[config.mk]
export PLATFORM = ihp-sg13g2
export DESIGN_NAME = im2col_window_scheduler
export DESIGN_NICKNAME = d
export VERILOG_FILES = /design/src/rtl/im2col_window_scheduler.sv
export SDC_FILE = /design/constraint.sdc
export NUM_CORES = 1
export LEC_CHECK = 0
export BUFFER_PORTS_ARGS = -buffer_cell sg13g2_buf_2
export CELL_PAD_IN_SITES_DETAIL_PLACEMENT = 1
export CELL_PAD_IN_SITES_GLOBAL_PLACEMENT = 2
export CORE_MARGIN = 35
export CORE_UTILIZATION = 30
export CTS_CLUSTER_SIZE = 7
export DETAILED_ROUTE_END_ITERATION = 16
export PLACE_DENSITY_LB_ADDON = 0.1
export SYNTH_ARGS = -nofsm -noshare
export SYNTH_HDL_FRONTEND = slang
export SYNTH_SLANG_ARGS = --single-unit
[constraint.sdc]
create_clock -name iClk -period 2.4 [get_ports iClk]
set_input_delay 0.12 -clock iClk [delete_from_list [all_inputs] [get_ports iClk]]
set_output_delay 0.12 -clock iClk [all_outputs]
set_load 0.005 [all_outputs]
[src/rtl/im2col_window_scheduler.sv]
// im2col window scheduler.
// Walks a square KxK window across a WxH image with stride S in raster order
// (X fastest). Each window origin goes out on a one-cycle oWinDv strobe. The
// scheduler then waits for iWinDone from the downstream column generator before
// it advances to the next origin.
//
// Ports:
//   iClk, iRstN           clock, asynchronous active-low reset
//   iStart                request a pass (accepted only when idle)
//   iImgWidth/iImgHeight  image dimensions, latched on an accepted iStart
//   iKerWidth/iStride     kernel width and stride, latched on an accepted iStart
//   iWinDone              downstream finished the current window
//   oWinDv                window-issue strobe, qualifies oStartAddrX/Y, oKerWidth
//   oBusy                 pass in progress
//   oDone                 one-cycle end-of-pass pulse
//   oErr                  one-cycle pulse when a requested configuration is rejected
//   oWinCount             windows issued in the current or last pass
module im2col_window_scheduler #(
  parameter int unsigned ADDR_W    = 8,
  parameter int unsigned MAX_KER_W = 8,
  parameter int unsigned KER_W     = $clog2(MAX_KER_W) + 1
) (
  input  logic                iClk,
  input  logic                iRstN,
  input  logic                iStart,
  input  logic [ADDR_W-1:0]   iImgWidth,
  input  logic [ADDR_W-1:0]   iImgHeight,
  input  logic [KER_W-1:0]    iKerWidth,
  input  logic [KER_W-1:0]    iStride,
  input  logic                iWinDone,
  output logic                oWinDv,
  output logic [ADDR_W-1:0]   oStartAddrX,
  output logic [ADDR_W-1:0]   oStartAddrY,
  output logic [KER_W-1:0]    oKerWidth,
  output logic                oBusy,
  output logic                oDone,
  output logic                oErr,
  output logic [2*ADDR_W-1:0] oWinCount
);

  // One extra bit so origin + stride + kernel never wraps.
  localparam int unsigned SumW = ADDR_W + 1;

  typedef enum logic [1:0] {StIdle, StIssue, StWait, StFin} state_e;

  state_e              state_q, state_d;
  logic [ADDR_W-1:0]   img_w_q, img_w_d, img_h_q, img_h_d;
  logic [ADDR_W-1:0]   x_q, x_d, y_q, y_d;
  logic [KER_W-1:0]    ker_q, ker_d, stride_q, stride_d;
  logic [2*ADDR_W-1:0] cnt_q, cnt_d;
  logic                err_q, err_d;

  logic [SumW-1:0] start_ker, ker_ext, stride_ext;
  logic [SumW-1:0] x_step, y_step, x_end, y_end;
  logic            cfg_ok;

  assign start_ker  = SumW'(iKerWidth);
  assign cfg_ok     = (iKerWidth != '0) && (32'(iKerWidth) <= MAX_KER_W) && (iStride != '0) &&
                      (start_ker <= SumW'(iImgWidth)) && (start_ker <= SumW'(iImgHeight));

  assign ker_ext    = SumW'(ker_q);
  assign stride_ext = SumW'(stride_q);
  assign x_step     = SumW'(x_q) + stride_ext;
  assign y_step     = SumW'(y_q) + stride_ext;
  assign x_end      = x_step + ker_ext;
  assign y_end      = y_step + ker_ext;

  always_comb begin
    state_d  = state_q;
    img_w_d  = img_w_q;
    img_h_d  = img_h_q;
    ker_d    = ker_q;
    stride_d = stride_q;
    x_d      = x_q;
    y_d      = y_q;
    cnt_d    = cnt_q;
    err_d    = 1'b0;
    unique case (state_q)
      StIdle: begin
        if (iStart) begin
          img_w_d  = iImgWidth;
          img_h_d  = iImgHeight;
          ker_d    = iKerWidth;
          stride_d = iStride;
          x_d      = '0;
          y_d      = '0;
          cnt_d    = '0;
          err_d    = ~cfg_ok;
          state_d  = cfg_ok ? StIssue : StIdle;
        end
      end
      StIssue: begin
        cnt_d   = cnt_q + 1'b1;
        state_d = StWait;
      end
      StWait: begin
        if (iWinDone) begin
          if (x_end <= SumW'(img_w_q)) begin
            x_d     = x_step[ADDR_W-1:0];
            state_d = StIssue;
          end else if (y_end <= SumW'(img_h_q)) begin
            x_d     = '0;
            y_d     = y_step[ADDR_W-1:0];
            state_d = StIssue;
          end else begin
            state_d = StFin;
          end
        end
      end
      StFin:   state_d = StIdle;
      default: state_d = StIdle;
    endcase
  end

  always_ff @(posedge iClk or negedge iRstN) begin
    if (!iRstN) begin
      state_q  <= StIdle;
      img_w_q  <= '0;
      img_h_q  <= '0;
      ker_q    <= '0;
      stride_q <= '0;
      x_q      <= '0;
      y_q      <= '0;
      cnt_q    <= '0;
      err_q    <= 1'b0;
    end else begin
      state_q  <= state_d;
      img_w_q  <= img_w_d;
      img_h_q  <= img_h_d;
      ker_q    <= ker_d;
      stride_q <= stride_d;
      x_q      <= x_d;
      y_q      <= y_d;
      cnt_q    <= cnt_d;
      err_q    <= err_d;
    end
  end

  assign oWinDv      = (state_q == StIssue);
  assign oBusy       = (state_q == StIssue) || (state_q == StWait);
  assign oDone       = (state_q == StFin);
  assign oErr        = err_q;
  assign oStartAddrX = x_q;
  assign oStartAddrY = y_q;
  assign oKerWidth   = ker_q;
  assign oWinCount   = cnt_q;

endmodule

[Yosys cells after proc, flatten, opt, wreduce, memory -nomap -nowiden]
Cells that the tools add are included.
Storage, ports and cells
  input port bits: 28
  logic and storage cells: 62
  register bits: 59
  output and inout port bits: 40
Operators by class
  mux-type cells: 19
  bitwise gates (word level): 1
  add/subtract/negate cells: 5
  $lt $le $gt $ge: 5
  equality and inequality tests: 8
  reductions and logical operators: 15
Operators by type and width (number)
  2-to-1 mux 8 bit: 7
  case mux 16 bit (2 select lines): 1
  case mux 8 bit (2 select lines): 2
  adder 8 x 4 -> 9 bit: 2
  adder 9 x 4 -> 9 bit: 2
  <= comparator 9 x 8 -> 1 bit: 2
  adder 16 x 1 -> 16 bit, second input constant: 1
  <= comparator 4 x 8 -> 1 bit: 2
  2-to-1 mux 16 bit: 1
  2-to-1 mux 2 bit: 4
  inequality test 2 bit, second input constant: 4
  case mux 2 bit (4 select lines): 1
  nonzero test 4 bit: 2
  AND reduction 2 bit: 3
  AND reduction 5 bit: 1
  equality test 2 bit, second input constant: 2
  <= comparator 4 bit, second input constant: 1
  logical AND 1 bit: 4
  AND reduction 4 bit: 1
  nonzero test 2 bit: 2
  2-to-1 mux 1 bit: 3
  inequality test 3 bit, second input constant: 1
  equality test 2 x 1 -> 1 bit, second input constant: 1
  zero test 2 bit: 1
  other kinds (2): 2

[Longest topological paths before layout]
Gate-level depths: netlist of run 1.
  depth after elaboration: 8
  mapped depth: 18

[Worst setup path before layout of run 1]
OpenSTA, ideal clock, no wires.
  path kind: reg2reg
  from: register x_q[1] (netlist: oStartAddrX[1])
  to: register y_q[7] (netlist: oStartAddrY[7])
  arrival: 2.076 ns
  path slack: 0.206 ns
  buffers on the path: 2
  period minus slack after synthesis: 2.194 ns
  data required time: 2.283 ns
  stages on the path, launching flop included: 15
  library setup time: 0.117 ns
  path through: dfrbpq_1 -> buf_16 -> a22oi_1 -> or3_2 -> and3_2 -> or3_1 -> buf_2 -> nor2_1 -> a221oi_1 -> mux2_1 -> and4_1 -> nand4_1 -> a221oi_1 -> a21o_1 -> and2_1
Between the ends
  longest elaborated chain between the ends: 5
Ends and longest elaborated chain
  from (decl): RTL line 48  | logic [ADDR_W-1:0] x_q, x_d, y_q, y_d;
  from (signal assigned): RTL line 122  | x_q <= '0;
  from (signal assigned): RTL line 132  | x_q <= x_d;
  adder 8 x 4 -> 9 bit: RTL line 63  | assign x_step = SumW'(x_q) + stride_ext;
  adder 9 x 4 -> 9 bit: RTL line 65  | assign x_end = x_step + ker_ext;
  <= comparator 9 x 8 -> 1 bit: RTL line 98  | if (x_end <= SumW'(img_w_q)) begin
  inequality test 2 bit (no line)
  AND reduction 5 bit (no line)
  to (signal assigned): RTL line 133  | y_q <= y_d;
  to (decl): RTL line 48
Every way passes these cells.
A chain may end at the register's enable or synchronous reset.

[Worst setup path after layout of run 1]
  from: register stride_q[0]
  to: register y_q[0] (netlist: oStartAddrY[0])
Between the ends
  longest elaborated chain between the ends: 5
  elaborated cells between the ends (all ways): 13
  classes of those cells: add/sub: 4; order compare: 2; eq/ne: 2; mux: 4; reduce/logical: 1
Ends and longest elaborated chain
  from (decl): RTL line 49  | logic [KER_W-1:0] ker_q, ker_d, stride_q, stride_d;
  from (signal assigned): RTL line 131  | stride_q <= stride_d;
  adder 8 x 4 -> 9 bit (on tied branches): RTL line 64, 63
  adder 9 x 4 -> 9 bit, or another cell as far along: RTL line 66  | assign y_end = y_step + ker_ext;
  <= comparator 9 x 8 -> 1 bit, or another cell as far along: RTL line 101  | end else if (y_end <= SumW'(img_h_q)) begin
  inequality test 2 bit (no line) or 2-to-1 mux 8 bit (tied branches)
  AND reduction 5 bit (no line) or case mux 8 bit (2 select lines) (tied branches)
Parallel ways exist; a longest one is shown, timed or not. The select of a mux whose other input is x is not followed.

==> results.md, run 1 <==
* Share of the synthesized area in compound gates (AO/OA/AOI/OAI) at between 10% and 20%
* Routed WL per cell at about 31 um
* Sum of routed wire segments on Metal2 at roughly 11 mm
* Max stage delay cell, worst path: sg13g2_or4_1
* Detailed-routed wire length on Metal3 at 10.6 mm
* Mux cell area share after synthesis at 6.93%
* Site Rows at 42
* Netlist area before placement at 7850 um^2
* Pin count of the biggest net entering global routing at 17
* Congestion Overflow GR at 0
* Total of buffers placed on input and output ports at 67
* Data arrival time at the worst-slack endpoint at 2450 ps
* Simple-gate portion of the synthesized area at 24.7%
* Final Non-Filler Cells at 687
* Type of the worst setup path: reg2reg
* Total negative slack for setup checks at 0 ps
* Peak per-stage delay on the critical path at 260 ps
* Clock sinks at a little under 60
* Initial antenna violation count at 0
* Cell variety after synth at 36
* Status: complete, but fails checks
* Instance count after placement with tap cells included at 642
* Post-layout net count at 712
* Routed vias/inst at 6.30
* Antenna diode count at 0
* RePlAce Congestion at 0.516
* Cell mode on critical path: sg13g2_o21ai_1
* Io pins at 68
* Post-Route Skew at approximately 13 ps
* Maximum capacitance violations at 0
* Clk slew on worst S/H paths at 30 ps
* Required time reported for the critical path endpoint at about 2600 ps
* Worst vdd rail ir drop at 0.0108 V
* Routed Wire Length at 21.6 mm
* Final critical delay including setup and external delays at between 2000 and 2500 ps
* Xor/xnor share of the synthesized area at 4.99%
* Power per standard cell area at about 600 nW/um^2
* Type of the most critical hold path: in2reg
* Share of the clock period used by the worst path at 94.5%
* Avg Inst Size Synth at 14.2 um^2
* Number of warnings reported in the yosys synthesis log at 1
* Inserted Clock Buffers at 17
* Post-synth net total at 580
* Post-detail-place hpwl at 17.5 mm
* Fraction of final layout cells sized beyond drive strength 1 at 19.4%
* Fraction of the yosys area taken by sequential cells at 36.8%
* Violations in the final reports: fanout limit
* Root Buffer: sg13g2_buf_8
* Final Hold Violating Endpoints at 0
* Largest family of logic cells by synthesized area: simple AND/OR/NAND/NOR gates
* Initial cell density of the core at 30.6%
* Leakage power at 999 nW
* TAP cells at 0
* First-pass GRT wire length at 32.6 mm
* Pre-Repair DR Iteration Count at 4
* Crit end category: register
* Pins over their fanout limit at 1
* Crit start category: register
* Slew HR at 81.3%
* Worst-Skew Late Latency at 300 ps
* Crit path buf inv count at 1
* Buffers from clock root to sink, at most at 2
* Remaining number of nets flagged by the antenna check after routing at 0
* DRC violation count after routing at 0
* Flop-to-flop setup slack at about 130 ps
* Flip-flop and latch count after synthesis at 59
* H-tree level count at 4
* Die outline height at 232 um
* GRT Total Usage at 5.30%
* Vias in the first global route at 4638
* Clock tree from TritonCTS: done
* DR WL Metal4 at 91 um
* Initial DRC Count at 120
* Area grow syn2layout at 23.1%
* Vias after detailed routing at 4329
* Setup violation total in the final timing report at 0
* CP cell instances: a22oi_1, o21ai_1, a22oi_1, o21ai_1, mux2_1, or4_1, a221oi_1, a21oi_1, and4_1, buf_4, o21ai_1, a21o_1, a21o_1
* Maximum fanout along the worst path at 8
* Number of cells produced by synthesis at 552
* Category of cells accounting for the largest share of critical-path delay: compound AO/OA/AOI/OAI gates
* Slew at the pin closest to its max-slew limit at 468 ps
* Primary FF master, synth: sg13g2_dfrbpq_1
* Max Transition Viols Final at 0
* FMAX at 441 MHz
* Chip width at ~230 um
* Die outline area at 53700 um^2
* Core outline area at 25700 um^2
-- report_power, final --
part / internal, mW / switching [mW] / total, mW
registers: 1.71 / 0.216 / 1.93
clock network: 1.00 / 0.402 / 1.41
logic: 1.07 / 1.39 / 2.46
total: 3.78 / 2.00 / 5.79
-- cell usage after synthesis (5+ instances only) --
master,number,area (um^2)
sg13g2_inv_1,40,218
sg13g2_a221oi_1,11,160
sg13g2_xnor2_1,20,290
sg13g2_nor2_1,35,254
sg13g2_nand4_1,11,120
sg13g2_o21ai_1,58,526
sg13g2_nand3b_1,5,63.5
sg13g2_buf_1,25,181
sg13g2_nand3_1,23,209
sg13g2_xor2_1,7,102
sg13g2_dfrbpq_1,59,2890
sg13g2_mux2_1,30,544
sg13g2_a21oi_1,37,336
sg13g2_nand2_1,44,319
sg13g2_nor3_1,18,163
sg13g2_buf_2,5,45.4
sg13g2_and2_1,19,172
sg13g2_nor4_1,10,109
sg13g2_and3_1,7,88.9
sg13g2_a22oi_1,21,228
sg13g2_a21o_1,16,203
sg13g2_nand2b_1,15,136
sg13g2_nor2b_1,7,63.5
-- flip-flops by register name (all words and copies together) (netlist names) --
| signal | cells |
|---|---|
| oErr | 1 |
| oStartAddrY | 8 |
| state_q | 2 |
| oStartAddrX | 8 |
| oWinCount | 16 |
| img_w_q | 8 |
| oKerWidth | 4 |
| img_h_q | 8 |
| stride_q | 4 |
-- layout make-up --
type	instances	area (um^2)
Multi-Input combinational cell	415	4420
Sequential cell	59	2910
Clock buffer	17	749
Clock inverter	5	27.2
Inverter	41	225
Fill cell	1862	16000
Timing Repair Buffer	150	1340
-- through the flow --
| stage | setup WS [ps] | instance area, um^2 | hold WS [ps] | util, % | total power [mW] |
|---|---|---|---|---|---|
| after detailed placement | -6.36 | 8550 | 288 | 33.3 | 4.23 |
| after global placement | -12.3 | 8550 | 278 | 33.3 | 4.20 |
| after floorplan | 206 | 7850 | 217 | - | 3.59 |
| after CTS | 29.9 | 9400 | 3.87 | 36.6 | 5.67 |
| after global routing | -52.6 | 9670 | 2.37 | 37.6 | 6.16 |
| final | 133 | 9670 | 23.2 | 37.6 | 5.79 |
-- metal layers --
layer | global-route usage, % | up-vias | part of all wire (%)
Metal5 | 0 | - | 0
Metal4 | 0 | 0 | 0.42
Metal3 | 9.60 | 28 | 49
Metal2 | 11.8 | 2048 | 51
Metal1 | - | 2253 | -
-- placed cells by master (no fill, tap or decap), types with 6 or more instances in the layout --
cell and n:
sg13g2_a21o_1 16, sg13g2_a21oi_1 34, sg13g2_a221oi_1 11, sg13g2_a22oi_1 21, sg13g2_and2_1 18, sg13g2_and3_1 6, sg13g2_buf_1 60, sg13g2_buf_16 16
sg13g2_buf_2 78, sg13g2_buf_4 6, sg13g2_dfrbpq_1 50, sg13g2_dfrbpq_2 9, sg13g2_inv_1 45, sg13g2_mux2_1 30, sg13g2_nand2_1 43, sg13g2_nand2b_1 15
sg13g2_nand3_1 23, sg13g2_nand4_1 11, sg13g2_nor2_1 33, sg13g2_nor2b_1 7, sg13g2_nor3_1 18, sg13g2_nor4_1 7, sg13g2_o21ai_1 58, sg13g2_xnor2_1 20
sg13g2_xor2_1 7
-- path summary, 6_finish.rpt --
| kind | cells past startpoint | startpoint | endpoint |
|---|---|---|---|
| hold reg to reg | 2 | img_h_q[2] | img_h_q[2] |
| max in group asynchronous | 4 | iRstN | img_w_q[7] |
| min in group asynchronous | 1 | iRstN | img_h_q[3] |
| setup reg to reg | 13 | stride_q[0] | oStartAddrY[0] |
| setup / recovery | 13 | stride_q[0] | oStartAddrY[0] |
| hold / removal | 2 | iImgWidth[0] | img_w_q[0] |
-- logic make-up (layout without fill, tap and decap cells) --
group / count (synthesis) / after routing
flip-flops: 59 / 59
AO/OA/AOI/OAI: 145 / 145
multiplexers: 30 / 30
XOR/XNOR: 27 / 27
buffers and inverters: 78 / 213
AND/OR/NAND/NOR: 213 / 213
-- timing repair --
action	in CTS	in global routing
hold endpoints to repair	4	1
gates resized for setup	1	31
pin swaps	0	27
endpoints found under the setup margin	1	17
hold buffers	4	1
setup buffers	0	18
(Power assumes the default switching activity.)
==> inputs of run 2 (changes only) <==
Settings changed: PLACE_DENSITY set to 0.74, PLACE_DENSITY_LB_ADDON 0.1 to not set.
==> run 2 against run 1 <==
Effect of this change:
- the flow still finishes with violations (fanout limit)
- utilization up 0.71 points
- fmax down 4.5%
- global-route usage about the same
- critical path depth up 5
- flip-flop and latch count unchanged
- die area unchanged
- clock power about the same
- non-clock buffer count up 18
- sequential share of layout area down 0.58 points
- critical path type unchanged
- largest cell class unchanged
- highest routed layer unchanged
==> results.md, run 2 (synthesis results as in run 1) <==
* Remaining number of nets flagged by the antenna check after routing at 0
* Pin count of the biggest net entering global routing at 17
* Die outline area at ~54000 um^2
* Routed WL per cell at between 30 and 40 um
* Max stage delay cell, worst path: sg13g2_dfrbpq_2
* Int Power at 3.87 mW
* Flip-flop count of the largest register after layout at 16
* Chip width at 232 um
* Flop-to-flop setup slack at 30 ps
* Sum of routed wire segments on Metal2 at ~12 mm
* Instance count after placement with tap cells included at roughly 650
* P_sw at 2.08 mW
* Type of the worst setup path: reg2reg
* Crit end category: register
* Reg-to-Reg Start: stride_q[1]
* Area grow syn2layout at 25.4%
* Proportion of power drawn by combinational gates at 44.5%
* Routed Wire Length at 21.9 mm
* Setup violation total in the final timing report at 0
* Required time reported for the critical path endpoint at 2570 ps
* Final Non-Filler Cells at 705
* Overall Power at just under 6 mW
* DRC violation count after routing at 0
* RePlAce Congestion at around 0.51
* Post-Route Skew at 6.16 ps
* Worst-case hold path end point: img_h_q[5]
* Pre-Repair DR Iteration Count at 4
* Io pins at 68
* Fraction of final layout cells sized beyond drive strength 1 at roughly 22%
* Buffers from clock root to sink, at most at 2
* Status: complete, but fails checks
* Congestion Overflow GR at 0
* Most frequent standard cell in the layout excluding fill and tap cells: sg13g2_buf_2
* Clock sinks at between 50 and 60
* Post-layout net count at 730
* Min-delay src: iImgHeight[5]
* Leakage power at slightly below 1000 nW
* Vias in the first global route at ~4600
* Slew HR at 81.3%
* Share of the clock period used by the worst path at 98.9%
* Most used cells in the layout excluding fill and tap cells: sg13g2_buf_2, sg13g2_buf_1, sg13g2_o21ai_1
* Maximum capacitance violations at 0
* Maximum fanout along the worst path at 7
* Initial cell density of the core at 30.6%
* Category of cells accounting for the largest share of critical-path delay: simple AND/OR/NAND/NOR gates
* Peak per-stage delay on the critical path at approximately 210 ps
* TAP cells at 0
* Crit start category: register
* Unrepaired setup endpoints after global routing: yes
* Final critical delay including setup and external delays at approximately 2400 ps
* DR WL Metal4 at ~540 um
* Pins over their fanout limit at 1
* Initial antenna violation count at 0
* Clk slew on worst S/H paths at 30 ps
* Type of the most critical hold path: in2reg
* FMAX at between 400 and 500 MHz
* Final Hold Violating Endpoints at 0
* GRT Total Usage at 5.26%
* H-tree level count at 4
* Violations in the final reports: fanout limit
* Crit path buf inv count at 6
* Worst vdd rail ir drop at 0.0105 V
* Fraction of power consumed by the clock network at 23.5%
* Fill cell count at 1861
* Vias after detailed routing at 4498
* R2R cell count at 18
* Instance count on the critical path at 18
* Antenna diode count at 0
* CP cell instances: buf_1, buf_4, a22oi_1, nand3b_1, buf_4, a21o_2, a21oi_2, xnor2_1, and3_1, nor3_1, nor4_1, nand4_1, buf_2, buf_2, a22oi_1, buf_8, nand2_2, o21ai_1
* Sw frac at 35.0%
* Data arrival time at the worst-slack endpoint at 2540 ps
* Max Transition Viols Final at 0
* Reg-to-reg critical path endpoint: oStartAddrX[4]
* Max Used Layer: Metal4
* Initial DRC Count at 266
* Die outline height at between 200 and 250 um
* Post-detail-place hpwl at 17.3 mm
* Core outline area at about 26000 um^2
* Sequential group share of total power at 32.0%
* Total of buffers placed on input and output ports at 67
* Root Buffer: sg13g2_buf_8
* Worst hold path cell count at 2
* Clock tree from TritonCTS: done
* Inserted Clock Buffers at 17
* Worst-Skew Late Latency at 300 ps
* Power per standard cell area at between 600 and 700 nW/um^2
* Site Rows at between 40 and 50
* Detailed-routed wire length on Metal3 at 9.69 mm
* First-pass GRT wire length at 32.5 mm
* Routed vias/inst at 6.38
* Slew at the pin closest to its max-slew limit at 468 ps
## run 2: cell count changes in the layout (fill, tap and decap cells not counted), sizes merged
cell,previous run,this run
dlygate4sd3,5,3
buf,162,182
## run 2: repair_timing
| item | in CTS | in global routing |
|---|---|---|
| cloned | 0 | 0 |
| hold buffers | 0 | 3 |
| hold endpoints to repair | 0 | 3 |
| pin swaps | 2 | 36 |
| setup buffers | 1 | 34 |
| endpoints found under the setup margin | 14 | 17 |
| gates resized for setup | 2 | 51 |
## run 2: power by group through the flow
stage | logic (mW) | registers [mW] | clock network [mW]
after floorplan | 1.77 | 1.82 | 0
after global placement | 2.30 | 1.90 | 0
after detailed placement | 2.38 | 1.91 | 0
after CTS | 2.40 | 1.90 | 1.42
after global routing | 2.92 | 1.94 | 1.47
final | 2.65 | 1.91 | 1.40
## run 2: worst max-delay path by stage
stage                               from              to  slack (ps)
final                        stride_q[1]  oStartAddrX[4]          30
after global routing         stride_q[0]  oStartAddrX[4]        -140
after CTS                    stride_q[0]  oStartAddrX[0]           1
after detailed placement     stride_q[0]  oStartAddrX[0]        -120
after global placement       stride_q[0]  oStartAddrX[0]         -70
after floorplan           oStartAddrX[1]  oStartAddrY[7]         210
## run 2: layout make-up
type                       count  area, um^2  share of cell area, %
clock buffer                  17         749                   7.61
clock inverter                 5        27.2                  0.276
inverter                      41         225                   2.28
multi-input combinational    415        4450                   45.1
sequential                    59        2900                   29.5
timing repair buffer         168        1500                   15.2
## run 2: routing by layer
layer,vias to the layer above,track usage (%)
Metal1,2291,-
Metal3,78,8.57
Metal5,-,0
Metal2,2129,12.8
Metal4,0,0.142
## run 2: metrics by stage
stage	hold slack, ps	utilization, %	setup WS, ps	area [um^2]	setup TNS (ps)
6_report	24.0	38.4	27.0	9850	0
3_3_place_gp	288	33.3	-67.7	8560	-104
5_1_grt	0.319	38.4	-138	9850	-1560
4_1_cts	3.57	36.4	1.14	9350	0
3_5_place_dp	297	33.3	-120	8560	-678
2_1_floorplan	217	-	206	7850	0
==> inputs of run 3 (changes only) <==
Settings changed: ABC_AREA set to 1, PLACE_DENSITY 0.74 to 0.77, TNS_END_PERCENT set to 50.
==> run 3 against run 2 <==
Effect of this change:
- the flow still finishes with violations (fanout limit)
- sequential power is essentially flat
- critical endpoint is now oStartAddrX[2]
- global-route usage is 0.47 points lower
- non-clock buffer count decreased by 55
- via count shrank 19%
- area after synthesis shrank 13%
- sequential share of layout area rose by 4.8 points
- die area shrank 9.4%
==> results.md, run 3 <==
* Status: complete, but fails checks
* Violations in the final reports: fanout limit
* Proportion of power drawn by combinational gates at 36.7%
* Core outline area at 22100 um^2
* Pins over their fanout limit at 1
* Routed Wire Length at about 17 mm
* Most area-consuming cells after synthesis: sg13g2_dfrbpq_1, sg13g2_nand2_1, sg13g2_nor2_1, sg13g2_inv_1, sg13g2_nand3_1
* Max Transition Viols Final at 0
* Worst vdd rail ir drop at 0.00768 V
* Sum of routed wire segments on Metal2 at 10.2 mm
* Fraction of the yosys area taken by sequential cells at a little over two fifths
* Post-Route Skew at 7.18 ps
* Type of the worst setup path: reg2reg
* Total of buffers placed on input and output ports at 67
* Post-layout net count at 663
* Sequential group share of total power at 36.7%
* Crit end category: register
* Required time reported for the critical path endpoint at 2570 ps
* Final Hold Violating Endpoints at 0
* First-pass GRT wire length at 26.3 mm
* Min-delay src: iStride[3]
* DR WL Metal4 at around 160 um
* P_sw at ~1.7 mW
* Clock tree from TritonCTS: done
* Instance count after placement with tap cells included at 598
* RePlAce Congestion at 0.494
* Inserted Clock Buffers at 17
* Library cell with the highest instance count after synthesis: sg13g2_nand2_1
* Crit start category: register
* Setup violation total in the final timing report at 0
* Fraction of final layout cells sized beyond drive strength 1 at 18.5%
* Clk slew on worst S/H paths at 30 ps
* Die outline height at 221 um
* Number of warnings reported in the yosys synthesis log at 1
* Slew HR at between 80% and 90%
* Int Power at ~3.5 mW
* Number of cells produced by synthesis at 514
* Avg Inst Size Synth at 13.2 um^2
* Routed WL per cell at 26.9 um
* Data arrival time at the worst-slack endpoint at 2410 ps
* Chip width at 221 um
* Io pins at 68
* Routed vias/inst at 5.68
* Worst hold slack after final layout at ~15 ps
* Vias in the first global route at 3820
* Final critical delay including setup and external delays at roughly 2200 ps
* Flip-flop count of the largest register after layout at 16
* Share of the clock period used by the worst path at 93.0%
* Root Buffer: sg13g2_buf_8
* Initial DRC Count at 107
* Top post-synthesis cells by count: sg13g2_nand2_1, sg13g2_inv_1, sg13g2_dfrbpq_1
* Pre-Repair DR Iteration Count at 4
* Cell variety after synth at 27
* Type of the most critical hold path: in2reg
* Worst-Skew Late Latency at 300 ps
* Most area-hungry cell type in the Yosys netlist: sg13g2_dfrbpq_1
* Buffers from clock root to sink, at most at 2
* Initial cell density of the core at 30.7%
* H-tree level count at 4
* Reg-to-Reg Start: stride_q[1]
* Maximum capacitance violations at 0
* Vias after detailed routing at ~3600
* Critical path launch point: stride_q[1]
* Power per standard cell area at 622 nW/um^2
* Final Non-Filler Cells at 638
* Top cell type's share of synthesized area at 42.5%
* Remaining number of nets flagged by the antenna check after routing at 0
* Site Rows at 39
* Detailed-routed wire length on Metal3 at 6.81 mm
* Die outline area at 48700 um^2
* Primary FF master, synth: sg13g2_dfrbpq_1
* FMAX at 448 MHz
* Leakage power at 842 nW
* Most used cells in the layout excluding fill and tap cells: sg13g2_nand2_1, sg13g2_inv_1, sg13g2_buf_2
* Pin count of the biggest net entering global routing at 17
* DRC violation count after routing at 0
* TAP cells at 0
* Maximum fanout along the worst path at 8
* Clock sinks at 59
* Netlist area before placement at 6810 um^2
* Sw frac at 33.1%
* Post-detail-place hpwl at 14.0 mm
* Most frequent standard cell in the layout excluding fill and tap cells: sg13g2_nand2_1
* Flip-flop and latch count after synthesis at between 50 and 60
* Fraction of power consumed by the clock network at 26.6%
* Slew at the pin closest to its max-slew limit at 432 ps
* Area grow syn2layout at 24.0%
* Antenna diode count at 0
* Initial antenna violation count at 0
* GRT Total Usage at 4.79%
* Post-synth net total at 542
* Congestion Overflow GR at 0
run 3: worst paths after layout:
check / end / slack (ps) / cells after the start
max: oStartAddrX[2] / 170 / 22
min: stride_q[3] / 20 / 3
max reg2reg: oStartAddrX[2] / 170 / 22
min reg2reg: oWinCount[1] / 300 / 2
max in group asynchronous: img_h_q[4] / 1740 / 3
min in group asynchronous: stride_q[1] / 210 / 2
run 3: cell families (layout without fill, tap and decap cells):
family / Yosys count / after routing / synth area share (%)
multiplexers: 4 / 4 / 1.07
AND/OR/NAND/NOR: 261 / 261 / 31.2
AO/OA/AOI/OAI: 80 / 80 / 11.2
flip-flops: 59 / 59 / 42.5
XOR/XNOR: 31 / 31 / 6.61
buffers and inverters: 79 / 203 / 7.44
run 3: per-layer routing:
| metal | part of all wire (%) | global-route usage (%) |
|---|---|---|
| Metal5 | 0 | 0 |
| Metal4 | 0.92 | 0 |
| Metal3 | 40 | 6.94 |
| Metal2 | 59 | 12.9 |
run 3: metrics by stage:
step           util (%)  worst slack (ps)  cell area [um^2]  total power [mW]  setup TNS, ps
2_1_floorplan         -               501              6810              3.27              0
3_3_place_gp       33.8               177              7480              3.79              0
3_5_place_dp       33.8               138              7480              3.84              0
4_1_cts            37.5               107              8310              5.26              0
5_1_grt            38.1             -51.0              8440              5.62           -229
6_report           38.1               167              8440              5.25              0
run 3: critical path, stage by stage (launching register included):
cell and delay (ps):
sg13g2_dfrbpq_1 270, sg13g2_inv_1 100, sg13g2_nand2_1 80, sg13g2_a21oi_1 90
sg13g2_nand2_1 60, sg13g2_nand2_2 70, sg13g2_nand2_1 80, sg13g2_inv_1 50
sg13g2_o21ai_1 140, sg13g2_nand2_2 100, sg13g2_nand2_2 50, sg13g2_nand4_1 140
sg13g2_buf_1 140, sg13g2_nand2_2 50, sg13g2_nand2_2 60, sg13g2_a21oi_2 60
sg13g2_nand2_1 70, sg13g2_nand2_2 40, sg13g2_nand3_1 100, sg13g2_buf_2 160
sg13g2_nor2_1 100, sg13g2_nand3_1 90, sg13g2_nand2_1 40
run 3: final cells by class:
type | count | area, um^2
repair buffers | 113 | 989
flip-flops and latches | 59 | 2890
clock inverters | 5 | 27.2
multi-input cells | 376 | 3410
inverters | 68 | 370
clock buffers | 17 | 749
fillers | 1651 | 13700
run 3: power by group through the flow:
| stage | logic (mW) | clock network (mW) | registers, mW |
|---|---|---|---|
| floorplan | 1.39 | 0 | 1.88 |
| global placement | 1.85 | 0 | 1.93 |
| detailed placement | 1.89 | 0 | 1.94 |
| CTS | 1.91 | 1.42 | 1.93 |
| global route | 2.19 | 1.47 | 1.96 |
| finish | 1.93 | 1.39 | 1.93 |
run 3: what timing repair did:
action | CTS | global route
setup buffers | 0 | 14
hold endpoints to repair | 3 | 1
endpoints found under the setup margin | 0 | 16
hold buffers | 3 | 1
resized for setup | 0 | 4
